[src/rtl/lif_pkg.sv]
// Shared constants and helpers for the leaky integrate-and-fire neuron array.
package lif_pkg;

  localparam logic LIF_RST_ZERO = 1'b0;
  localparam logic LIF_RST_SUB  = 1'b1;

  // Unsigned add of two values already confined to `width` bits, clamped to 2^width-1.
  // Works for any width up to 32.
  function automatic logic [31:0] sat_add(input logic [31:0] a,
                                          input logic [31:0] b,
                                          input int unsigned width);
    logic [32:0] sum;
    logic [32:0] lim;
    sum = {1'b0, a} + {1'b0, b};
    lim = (33'd1 << width) - 33'd1;
    return (sum > lim) ? lim[31:0] : sum[31:0];
  endfunction

endpackage

[src/rtl/lif_array_if.sv]
// Step/current/threshold inputs and spike/state outputs of the neuron array.
interface lif_array_if #(
  parameter int N_NEURONS = 4,
  parameter int WIDTH     = 8
);
  logic                       step;
  logic [N_NEURONS*WIDTH-1:0] current;
  logic                       thr_wr;
  logic [WIDTH-1:0]           thr_data;
  logic                       reset_mode;
  logic [N_NEURONS-1:0]       spike;
  logic [N_NEURONS*WIDTH-1:0] state;
  logic                       spike_any;

  modport master (
    output step, current, thr_wr, thr_data, reset_mode,
    input  spike, state, spike_any
  );

  modport slave (
    input  step, current, thr_wr, thr_data, reset_mode,
    output spike, state, spike_any
  );
endinterface

[src/rtl/lif_neuron.sv]
// One LIF channel: leak, saturating integrate, threshold compare, post-spike reset, refractory.
module lif_neuron
  import lif_pkg::*;
#(
  parameter int WIDTH        = 8,
  parameter int LEAK_SHIFT   = 1,
  parameter int REFRAC_STEPS = 2
) (
  input  logic             clk,
  input  logic             rst_n,
  input  logic             step,
  input  logic [WIDTH-1:0] current,
  input  logic [WIDTH-1:0] threshold,
  input  logic             reset_mode,
  output logic [WIDTH-1:0] state,
  output logic             spike,
  output logic             fire
);

  localparam int RW = (REFRAC_STEPS > 0) ? $clog2(REFRAC_STEPS + 1) : 1;

  logic [WIDTH-1:0] state_q;
  logic [RW-1:0]    refrac_q;
  logic             spike_q;
  logic [WIDTH-1:0] sum;
  logic             refractory;

  always_comb begin
    refractory = (refrac_q != '0);
    sum        = WIDTH'(sat_add(32'(current), 32'(state_q >> LEAK_SHIFT), WIDTH));
    // fire is exported unregistered so the top can register spike_any in the same edge
    fire       = step && !refractory && (sum >= threshold);
  end

  always_ff @(posedge clk or negedge rst_n) begin
    if (!rst_n) begin
      state_q  <= '0;
      refrac_q <= '0;
      spike_q  <= 1'b0;
    end else begin
      spike_q <= fire;
      if (step) begin
        if (refractory) begin
          refrac_q <= refrac_q - RW'(1);
        end else if (fire) begin
          refrac_q <= RW'(REFRAC_STEPS);
          state_q  <= (reset_mode == LIF_RST_SUB) ? (sum - threshold) : '0;
        end else begin
          state_q <= sum;
        end
      end
    end
  end

  assign state = state_q;
  assign spike = spike_q;

endmodule

[src/rtl/lif_array.sv]
// Array of LIF channels sharing a runtime-loadable threshold; also registers spike_any.
module lif_array
  import lif_pkg::*;
#(
  parameter int N_NEURONS         = 4,
  parameter int WIDTH             = 8,
  parameter int LEAK_SHIFT        = 1,
  parameter int REFRAC_STEPS      = 2,
  parameter int DEFAULT_THRESHOLD = 127
) (
  input logic        clk,
  input logic        rst_n,
  lif_array_if.slave bus
);

  logic [WIDTH-1:0]           threshold_q;
  logic                       spike_any_q;
  logic [N_NEURONS-1:0]       fire_v;
  logic [N_NEURONS-1:0]       spike_v;
  logic [N_NEURONS*WIDTH-1:0] state_v;

  // A write coinciding with a step lands at the same edge, so that step still sees the old value.
  always_ff @(posedge clk or negedge rst_n) begin
    if (!rst_n) begin
      threshold_q <= WIDTH'(DEFAULT_THRESHOLD);
      spike_any_q <= 1'b0;
    end else begin
      spike_any_q <= |fire_v;
      if (bus.thr_wr) threshold_q <= bus.thr_data;
    end
  end

  for (genvar i = 0; i < N_NEURONS; i++) begin : g_ch
    lif_neuron #(
      .WIDTH       (WIDTH),
      .LEAK_SHIFT  (LEAK_SHIFT),
      .REFRAC_STEPS(REFRAC_STEPS)
    ) u_neuron (
      .clk        (clk),
      .rst_n      (rst_n),
      .step       (bus.step),
      .current    (bus.current[i*WIDTH +: WIDTH]),
      .threshold  (threshold_q),
      .reset_mode (bus.reset_mode),
      .state      (state_v[i*WIDTH +: WIDTH]),
      .spike      (spike_v[i]),
      .fire       (fire_v[i])
    );
  end

  assign bus.spike     = spike_v;
  assign bus.state     = state_v;
  assign bus.spike_any = spike_any_q;

endmodule

[src/flat_wrapper.sv]
// flat-port wrapper written by rule: the top's interface ports become plain ports
module lif_array_flat import lif_pkg::*;
#(
  parameter int N_NEURONS         = 4,
  parameter int WIDTH             = 8,
  parameter int LEAK_SHIFT        = 1,
  parameter int REFRAC_STEPS      = 2,
  parameter int DEFAULT_THRESHOLD = 127
)
  (clk, rst_n, bus_step, bus_current, bus_thr_wr, bus_thr_data, bus_reset_mode, bus_spike, bus_state, bus_spike_any);
  lif_array_if #(.N_NEURONS(N_NEURONS), .WIDTH(WIDTH)) bus_i ();
  input logic clk;
  input logic rst_n;
  input wire logic [$bits(bus_i.step)-1:0] bus_step;
  input wire logic [$bits(bus_i.current)-1:0] bus_current;
  input wire logic [$bits(bus_i.thr_wr)-1:0] bus_thr_wr;
  input wire logic [$bits(bus_i.thr_data)-1:0] bus_thr_data;
  input wire logic [$bits(bus_i.reset_mode)-1:0] bus_reset_mode;
  output wire logic [$bits(bus_i.spike)-1:0] bus_spike;
  output wire logic [$bits(bus_i.state)-1:0] bus_state;
  output wire logic [$bits(bus_i.spike_any)-1:0] bus_spike_any;
  assign bus_i.step = bus_step;
  assign bus_i.current = bus_current;
  assign bus_i.thr_wr = bus_thr_wr;
  assign bus_i.thr_data = bus_thr_data;
  assign bus_i.reset_mode = bus_reset_mode;
  assign bus_spike = bus_i.spike;
  assign bus_state = bus_i.state;
  assign bus_spike_any = bus_i.spike_any;
  lif_array #(.N_NEURONS(N_NEURONS), .WIDTH(WIDTH), .LEAK_SHIFT(LEAK_SHIFT), .REFRAC_STEPS(REFRAC_STEPS), .DEFAULT_THRESHOLD(DEFAULT_THRESHOLD)) u_core (.clk(clk), .rst_n(rst_n), .bus(bus_i));
endmodule
[config.mk]
export PLATFORM = asap7
export DESIGN_NAME = lif_array_flat
export DESIGN_NICKNAME = d
export VERILOG_FILES = /design/src/rtl/lif_pkg.sv /design/src/rtl/lif_array_if.sv /design/src/rtl/lif_neuron.sv /design/src/rtl/lif_array.sv /design/src/flat_wrapper.sv
export SDC_FILE = /design/constraint.sdc
export NUM_CORES = 1
export LEC_CHECK = 0
export ABC_AREA = 1
export BUFFER_PORTS_ARGS = -buffer_cell BUFx2_ASAP7_75t_R
export CAP_MARGIN = 0
export CORE_MARGIN = 2
export CORE_UTILIZATION = 33
export CORNER = TC
export CTS_CLUSTER_DIAMETER = 50
export DETAILED_ROUTE_END_ITERATION = 6
export GPL_TIMING_DRIVEN = 0
export PLACE_DENSITY_LB_ADDON = 0.2
export SETUP_SLACK_MARGIN = 50.0
export SYNTH_ARGS = -nofsm -noshare
export SYNTH_HDL_FRONTEND = slang
export SYNTH_SLANG_ARGS = --single-unit
[constraint.sdc]
# times in ps, capacitances in fF
create_clock -name clk -period 650 [get_ports clk]
set_input_delay 65 -clock clk [delete_from_list [all_inputs] [get_ports clk]]
set_output_delay 65 -clock clk [all_outputs]
set_load 1 [all_outputs]
==> results of run 1 <==
-- timing repair --
action	in CTS	in global routing
setup buffers	0	4
setup endpoints to repair	0	1
resized for setup	0	0
-- sequential cells by signal (all words and copies together), names as in the netlist --
register,flops
u_core.threshold_q,8
u_core.g_ch.u_neuron.state,32
u_core.g_ch.u_neuron.refrac_q,8
u_core.g_ch.u_neuron.spike,4
u_core.bus.spike_any,1
-- where the power goes --
part           switching, W  leakage, nW  internal, W  total [W]
Combinational      0.000704         60.3     0.000469    0.00117
Clock             0.0000378         1.16    0.0000225  0.0000603
Sequential        0.0000442         9.20     0.000155   0.000199
-- logic make-up after synthesis --
kind of cell | Yosys count | synth area share [%]
AOI/OAI and AO/OA | 233 | 27.3
xor gates and xnor gates | 55 | 9.11
adders and majority gates | 11 | 2.17
buffers and inverters | 167 | 8.90
DFF | 53 | 20.7
other | 1 | 0.0451
and+or+nand+nor | 324 | 31.8
-- worst reg2reg max path, stage delays in order, from the launching register on --
cell	delay [ps]
DFFASRHQNx1	74
NOR2x1	23
INVx1	17
NAND2x1	20
NOR2x1	19
NAND2x1	18
NOR2x1	18
OAI21x1	31
INVx2	26
AO21x1	37
NOR2x1	21
FAx1	42
NAND2x1	33
AOI21x1	17
OAI21x1	28
NOR3x1	31
NOR2x1	38
INVx1	32
NAND2x1	21
AOI22x1	13
-- worst paths after layout --
kind,from,end,slack (ps),depth (start not counted)
worst max-delay path,u_core.g_ch[0].u_neuron.state[4]$_DFFE_PN0P_,u_core.g_ch[0].u_neuron.state[0]$_DFFE_PN0P_,87,19
worst min-delay path,bus_thr_data[7],u_core.threshold_q[7]$_DFFE_PN0P_,15,2
worst max register to register,u_core.g_ch[0].u_neuron.state[4]$_DFFE_PN0P_,u_core.g_ch[0].u_neuron.state[0]$_DFFE_PN0P_,87,19
worst min register to register,u_core.g_ch[0].u_neuron.state[0]$_DFFE_PN0P_,u_core.g_ch[0].u_neuron.state[0]$_DFFE_PN0P_,59,1
max in group asynchronous,rst_n,u_core.threshold_q[2]$_DFFE_PN1P_,487,1
min in group asynchronous,rst_n,u_core.g_ch[1].u_neuron.state[4]$_DFFE_PN0P_,47,1
-- through the flow --
step	hold slack, ps	utilization (%)	cell area [µm²]	std cells
floorplan	38.3	-	99.2	896
finish	15.0	38.5	110	1112
global route	10.9	38.5	110	1112
CTS	12.6	38.4	110	1108
global placement	60.7	38.0	109	1100
detailed placement	59.7	38.0	109	1100
-- synthesized netlist by cell type (all sizes together) --
cell type,number,share of area [%]
NOR2,123,11
XNOR2,18,3.0
AO21,39,3.5
NOR3,8,1.3
OA21,15,1.6
OAI21,83,10
OR2,9,0.81
AO31,1,0.24
AOI21,81,9.7
TIEHI,1,0.045
AND2,39,3.6
FA,9,1.9
NAND3,10,1.7
MAJ,2,0.27
NAND2,125,12
AND3,9,0.81
AOI211,2,0.36
OR3,1,0.090
AOI22,8,1.2
BUF,19,1.5
OAI22,3,0.45
AO22,1,0.14
XOR2,37,6.1
INV,148,7.4
DFFASRHQN,53,21
-- layer usage --
layer / track usage (%) / part of all wire [%]
M2: 13.5 / 42
M3: 12.1 / 50
M4: 1.76 / 6.2
M5: 1.27 / 2.6
M6: 0 / 0
M7: 0 / 0
-- final cells by class --
cell class,count,area [µm²],share of cell area [%]
buffer,19,1.43,1.30
clock buffer,6,0.714,0.650
clock inverter,2,0.204,0.186
inverter,148,7.20,6.55
multi-input combinational,623,68.2,62.0
sequential,53,20.1,18.3
tap,124,3.62,3.29
tie,53,2.32,2.11
timing repair buffer,84,6.24,5.67
==> reports/metrics.yaml, run 1 <==
routabilityCongestion: 0.550
grt_max_degree: 54
leakage_nw: 70.6
drv_slew: 0
p_total_w: 0.00143
path_cells: "NOR2x1 > INVx1 > NAND2x1 > NOR2x1 > NAND2x1 > NOR2x1 > OAI21x1 > INVx2 > AO21x1 > NOR2x1 > FAx1 > NAND2x1 > AOI21x1 > OAI21x1 > NOR3x1 > NOR2x1 > INVx1 > NAND2x1 > AOI22x1"
port_buffers: 80
end_kind: "flop"
grt_usage_pct: 5.93
yosysWarnings: 1
fin_nets: 1041
wirelength_mm: 2.21
cp-start-kind: "flop"
vdd_drop_max_mv: 2.40
ys_seq_area_share_pct: 20.7
clock-sinks: 53
holdCritPathClass: "input port to flop"
path_buf_inv: 3
power.density_nw_per_um2: 13000
coreArea_um2: 286
syn_to_final_growth_pct: 13.5
crit_path_max_fanout: 7
initial_core_util_pct: 33.9
crit_arrival_ps: 624
wl_per_cell_um: 1.99
synth-seq-cells: 53
clk_latency_ps: 64
m2Wirelength_um: 920
m4_length_um: 137
required_ps: 711
skew_ps: 4.95
ant_nets: 0
clk_pin_slew_worst_paths_ps: 35
tightest_slew_ps: 277
tritoncts: "done"
grt_pass1_vias: 6467
die_w_um: 21.1
wl_m3_mm: 1.10
post-route-min-period_ps: 563
crit_family: "simple AND/OR/NAND/NOR gates"
drt-initial-drc-count: 89
cts.path.max_buffers: 2
cp_common_cell: "NOR2x1"
drc_errors: 0
final.fill_count: 1553
crit_slowest_cell: "DFFASRHQNx1"
cts_root_buf: "BUFx4"
ioPinCount: 82
syn_area_um2: 96.9
ys_types: 35
slew_headroom_pct: 13.4
layout_common_cells: "NOR2x1 (120), INVx1 (116), NAND2x1 (110)"
layout_setup_ws_ps: 87.2
fin_tns_setup_ps: 0
fmax_mhz: 1780
synth_area_per_cell_um2: 0.115
status: "complete, no violations"
routed_via_density: 6.35
maxCapViolCount: 0
vias: 7057
dieHeight_um: 21.1
drive_gt1_share_pct: 28.6
htree_levels: 2
row_count: 62
gr-total-overflow: 0
die_area_um2: 447
period_share_pct: 86.6
finalHoldViolations: 0
cpPeakStageDelay_ps: 74
setup_viol: 0
first_pass_iters: 4
cts_made_buffers: 5
grt_setup_unrepaired: "false"
path_class: "flop to flop"
layout_commonest_cell: "NOR2x1"
netlist_instances: 844
antenna_cells: 0
grt_pass1_wl_mm: 3.41
dp_hpwl_mm: 1.83
pre_cts_slack_ps: 46.6
cts_hold_buf: 0
Power figures use the tool's default switching activity.
==> run 2, diff against run 1 <==
--- a/config.mk
+++ b/config.mk
@@ -9,4 +9,6 @@
 export BUFFER_PORTS_ARGS = -buffer_cell BUFx2_ASAP7_75t_R
 export CAP_MARGIN = 0
+export CELL_PAD_IN_SITES_DETAIL_PLACEMENT = 2
+export CELL_PAD_IN_SITES_GLOBAL_PLACEMENT = 2
 export CORE_MARGIN = 2
 export CORE_UTILIZATION = 33
==> constraint.sdc (replaced) <==
# times in ps, capacitances in fF
create_clock -name clk -period 650 [get_ports clk]
set_input_delay 130 -clock clk [delete_from_list [all_inputs] [get_ports clk]]
set_output_delay 130 -clock clk [all_outputs]
set_load 1 [all_outputs]
==> run 2 against run 1 <==
  * Sequential cell count stayed put
  * Fmax shrank 1.1%
  * Count of clock-buffer cells in the layout decreased by 1
  * Sequential share of layout area about the same
  * Sequential power hardly changed
  * Critical path depth up 2
  * Worst setup slack got worse by 6.4 ps
  * Non-clock buffer count is 1 lower
  * Largest cell class unchanged
==> reports/metrics.yaml, run 2 (synthesized netlist as in run 1, its figures left out) <==
status: "complete, no violations"
setup_viol: 0
holdCritPathClass: "flop to flop"
rr_endpoint: "u_core.g_ch[0].u_neuron.state[0]$_DFFE_PN0P_"
crit_path_max_fanout: 7
drt-initial-drc-count: 55
min_path_cells: 1
largest_reg_flops: 32
cp_common_cell: "NOR2x1"
clock-sinks: 53
clk_pin_slew_worst_paths_ps: 40
place_inst: 1100
dieHeight_um: 21.1
m4_length_um: 136
path_buf_inv: 5
grt_setup_unrepaired: "false"
r2r_setup_slack_ps: 90
post_dp_cell_area_um2: 109
vdd_drop_max_mv: 2.51
rr_worst_depth: 19
fmax_mhz: 1760
crit_family: "simple AND/OR/NAND/NOR gates"
crit_start: "bus_current[3]"
cts_root_buf: "BUFx4"
ioPinCount: 82
slew_headroom_pct: 13.0
dp_hpwl_mm: 2.04
row_count: 62
coreArea_um2: 286
vias: 7129
port_buffers: 80
min-delay-start: "u_core.g_ch[0].u_neuron.state[0]$_DFFE_PN0P_"
crit_slowest_cell: "FAx1"
hold_end: "u_core.g_ch[0].u_neuron.state[0]$_DFFE_PN0P_"
ant_nets: 0
path_class: "input port to flop"
cts_made_buffers: 5
first_pass_iters: 4
wirelength_mm: 2.41
period_share_pct: 87.6
end_kind: "flop"
cp-start-kind: "input port"
wl_m3_mm: 1.20
whs_ps: 58.7
antenna_cells: 0
crit_arrival_ps: 632
drive_gt1_share_pct: 28.6
m2Wirelength_mm: 1.04
grt_usage_pct: 6.59
fin_nets: 1040
routabilityCongestion: 0.543
required_ps: 713
layout_common_cells: "NOR2x1 (120), INVx1 (116), NAND2x1 (110)"
syn_to_final_growth_pct: 13.5
finalHoldViolations: 0
initial_core_util_pct: 33.9
skew_ps: 5.33
stdcell_count: 1111
gr-total-overflow: 0
reg2reg_from: "u_core.g_ch[0].u_neuron.state[4]$_DFFE_PN0P_"
die_w_um: 21.1
die_area_um2: 447
drc_errors: 0
grt_max_degree: 54
cts.path.max_buffers: 2
post-route-min-period_ps: 569
layout_commonest_cell: "NOR2x1"
final.fill_count: 1945
tightest_slew_ps: 279
maxCapViolCount: 0
routed_via_density: 6.42
stdcell_area_um2: 110
grt_pass1_vias: 7120
wl_per_cell_um: 2.17
drv_slew: 0
grt_pass1_wl_mm: 3.81
power.density_nw_per_um2: 13000
clk_latency_ps: 64
cts_resized: 0
htree_levels: 2
cpPeakStageDelay_ps: 43
leakage_nw: 70.3
path_cells: "BUFx2 > INVx1 > NOR2x1 > INVx1 > NAND2x1 > NOR2x1 > NAND2x1 > NOR2x1 > OAI21x1 > INVx2 > AO21x1 > NOR2x1 > FAx1 > NAND2x1 > AOI21x1 > OAI21x1 > NOR3x1 > NOR2x1 > INVx1 > NAND2x1 > AOI22x1"
tritoncts: "done"
run 2: cell count changes in the layout (fill, tap and decap cells not counted):
cell | before | now
BUFx3 | 4 | 3
CKINVDCx5p33 | 0 | 1
INVx3 | 10 | 11
BUFx10 | 1 | 0
INVx4 | 5 | 4
run 2: where the power goes:
group / leakage (nW) / switching [W] / internal (W)
registers: 9.20 / 0.0000443 / 0.000154
clock network: 0.969 / 0.0000390 / 0.0000171
logic: 60.1 / 0.000712 / 0.000468
run 2: worst max path at each step:
stage / to / slack, ps / cells after the start
2_1_floorplan: u_core.g_ch[0].u_neuron.state[5]$_DFFE_PN0P_ / 51 / 19
4_1_cts: u_core.g_ch[0].u_neuron.state[2]$_DFFE_PN0P_ / 55 / 20
5_1_grt: u_core.g_ch[0].u_neuron.state[0]$_DFFE_PN0P_ / 55 / 21
3_5_place_dp: u_core.g_ch[0].u_neuron.state[2]$_DFFE_PN0P_ / -20 / 20
6_report: u_core.g_ch[0].u_neuron.state[0]$_DFFE_PN0P_ / 81 / 21
3_3_place_gp: u_core.g_ch[0].u_neuron.state[2]$_DFFE_PN0P_ / -20 / 20
run 2: through the flow:
stage          setup WS [ps]  power, W  setup TNS (ps)  util, %
2_1_floorplan           50.8   0.00123               0        -
3_3_place_gp           -20.2   0.00138           -78.4     38.0
3_5_place_dp           -20.2   0.00139           -77.6     38.0
4_1_cts                 55.5   0.00145               0     38.4
5_1_grt                 55.1   0.00152               0     38.5
6_report                80.8   0.00143               0     38.5
run 2: repair_timing:
action                                  CTS  global route
hold buffers                              0             0
setup buffers                             0             3
endpoints found under the setup margin    0             6
run 2: routing by layer:
layer	GRT usage (%)	vias up	part of all wire, %
M7	0	-	0
M6	0	0	0
M5	0.956	0	1.7
M4	1.82	51	5.6
M3	13.8	218	50
M2	15.1	4007	43
M1	-	2853	-
run 2: layout make-up:
cell class	count	area (µm²)	share of cell area, %
inverters	148	7.20	6.55
tie cells	53	2.32	2.11
flip-flops and latches	53	20.1	18.3
clock buffers	5	0.510	0.464
repair buffers	83	6.15	5.59
well taps	124	3.62	3.29
plain buffers	19	1.43	1.30
clock inverters	3	0.510	0.464
multi-input cells	623	68.2	62.0
==> run 3, diff against run 2 <==
Settings changed: CORE_MARGIN 2 to 1.
==> run 3 against run 2 <==
  * Routed wire length decreased by 8.7%
  * Hold slack got worse by 0.63 ps
  * Fmax decreased by 1.0%
  * Critical path type unchanged
  * Largest cell class unchanged
  * Largest power group unchanged
  * Highest routed layer unchanged
==> reports/metrics.yaml, run 3 (synthesized netlist as in run 1, its figures left out) <==
tritoncts: "done"
fmax_mhz: 1740
cts.path.max_buffers: 2
power.density_nw_per_um2: 13000
clk_pin_slew_worst_paths_ps: 30
tightest_slew_ps: 272
cts_hold_buf: 0
clk_latency_ps: 62
grt_max_degree: 54
grt_pass1_wl_mm: 3.49
clock-sinks: 53
ant_nets: 0
cpPeakStageDelay_ps: 42
use_m2_pct: 17.4
layout_commonest_cell: "NOR2x1"
skew_ps: 4.28
dp_hpwl_mm: 1.84
initial_core_util_pct: 33.4
setup_viol: 0
wirelength_mm: 2.20
path_class: "input port to flop"
drv_slew: 0
period_share_pct: 88.5
routabilityCongestion: 0.536
coreArea_um2: 290
fin_tns_setup_ps: 0
drive_gt1_share_pct: 28.7
finalHoldViolations: 0
multiInputGateArea_um2: 68.2
cts_made_buffers: 5
ioPinCount: 82
die_area_um2: 366
gr-total-overflow: 0
grt_pass1_vias: 7083
final.fill_count: 1912
crit_slowest_cell: "FAx1"
slew_headroom_pct: 15.1
maxCapViolCount: 0
status: "complete, no violations"
busiest_layer: "M2"
drt-initial-drc-count: 54
layout_setup_ws_ps: 75.0
end_kind: "flop"
grt_usage_pct: 7.46
grt_use_m4_pct: 1.27
layout_common_cells: "NOR2x1 (119), INVx1 (116), NAND2x1 (110)"
holdCritPathClass: "flop to flop"
crit_path_max_fanout: 5
wl_per_cell_um: 1.98
row_count: 63
required_ps: 709
first_pass_iters: 3
cp-start-kind: "input port"
dieHeight_um: 19.1
regArea_um2: 20.1
path_cells: "BUFx2 > INVx1 > NOR2x1 > INVx1 > NAND2x1 > NOR2x1 > NAND2x1 > NOR2x1 > OAI21x1 > INVx2 > AO21x1 > NOR2x1 > FAx1 > NAND2x1 > AOI21x1 > OAI21x1 > NOR3x1 > OAI21x1 > BUFx3 > BUFx3 > INVx2 > AO21x1"
cp_common_cell: "NOR2x1"
antenna_cells: 0
vias: 6957
fin_nets: 1040
cts_root_buf: "BUFx4"
syn_to_final_growth_pct: 13.5
vdd_drop_max_mv: 2.54
post-route-min-period_ps: 575
die_w_um: 19.1
largest_reg_flops: 32
pre_cts_slack_ps: -23.1
port_buffers: 80
leakage_nw: 70.5
crit_arrival_ps: 634
drc_errors: 0
m3_usage_pct: 16.0
grt_setup_unrepaired: "false"
htree_levels: 2
routed_via_density: 6.25
==> run 3: changes by cell type in the layout (fill, tap and decap cells not counted), sizes merged <==
cell     before  now
CKINVDC       1    0
BUF         107  110
INV         150  148
==> run 3: timing repair <==
action / in CTS / in global routing
pin swaps: 1 / 0
gates resized for setup: 0 / 1
endpoints found under the setup margin: 1 / 3
setup buffers: 3 / 0
cloned: 0 / 0
==> run 3: worst paths after layout <==
check                                                        startpoint                                               to  slack (ps)  cells past startpoint
min in group asynchronous                                         rst_n     u_core.g_ch[0].u_neuron.state[5]$_DFFE_PN0P_         117                      1
hold / removal             u_core.g_ch[0].u_neuron.state[0]$_DFFE_PN0P_     u_core.g_ch[0].u_neuron.state[0]$_DFFE_PN0P_          58                      1
hold reg to reg            u_core.g_ch[0].u_neuron.state[0]$_DFFE_PN0P_     u_core.g_ch[0].u_neuron.state[0]$_DFFE_PN0P_          58                      1
setup reg to reg           u_core.g_ch[0].u_neuron.state[4]$_DFFE_PN0P_  u_core.g_ch[0].u_neuron.refrac_q[1]$_DFFE_PN0P_          91                     20
max in group asynchronous                                         rst_n                u_core.threshold_q[1]$_DFFE_PN1P_         418                      1
setup / recovery                                         bus_current[3]  u_core.g_ch[0].u_neuron.refrac_q[1]$_DFFE_PN0P_          75                     22
==> run 3: cell type report <==
cell class	count	area share, %
tie	53	2.11
buffer	19	1.30
sequential	53	18.3
inverter	148	6.55
timing repair buffer	83	5.54
multi-input combinational	623	62.0
clock buffer	8	0.901
tap	126	3.34
==> run 3: worst max-delay path, delay by kind of cell <==
family / cells / cell delay (ps)
buf+inv: 7 / 122
compound gates: 6 / 155
fa+ha+maj: 1 / 42
simple gates: 8 / 179
==> run 3: per-layer routing <==
metal  routed length (µm)  share of wire (%)
M2                    963                 44
M3                   1120                 51
M4                     67                3.0
M5                     48                2.2
M6                      0                  0
M7                      0                  0
==> run 3: report_power, final <==
group / switching, W / total [W] / internal [W]
clock: 0.0000345 / 0.0000630 / 0.0000285
combinational: 0.000705 / 0.00117 / 0.000467
sequential: 0.0000440 / 0.000199 / 0.000155
total: 0.000783 / 0.00143 / 0.000650
==> run 3: metrics by stage <==
step	hold slack [ps]	power, W	cell area [µm²]	std cells	utilization [%]
global placement	59.8	0.00138	109	1102	37.5
floorplan	56.5	0.00123	99.2	896	-
CTS	58.6	0.00145	110	1113	37.9
global route	61.0	0.00151	110	1113	37.9
detailed placement	59.6	0.00138	109	1102	37.5
finish	58.1	0.00143	110	1113	37.9
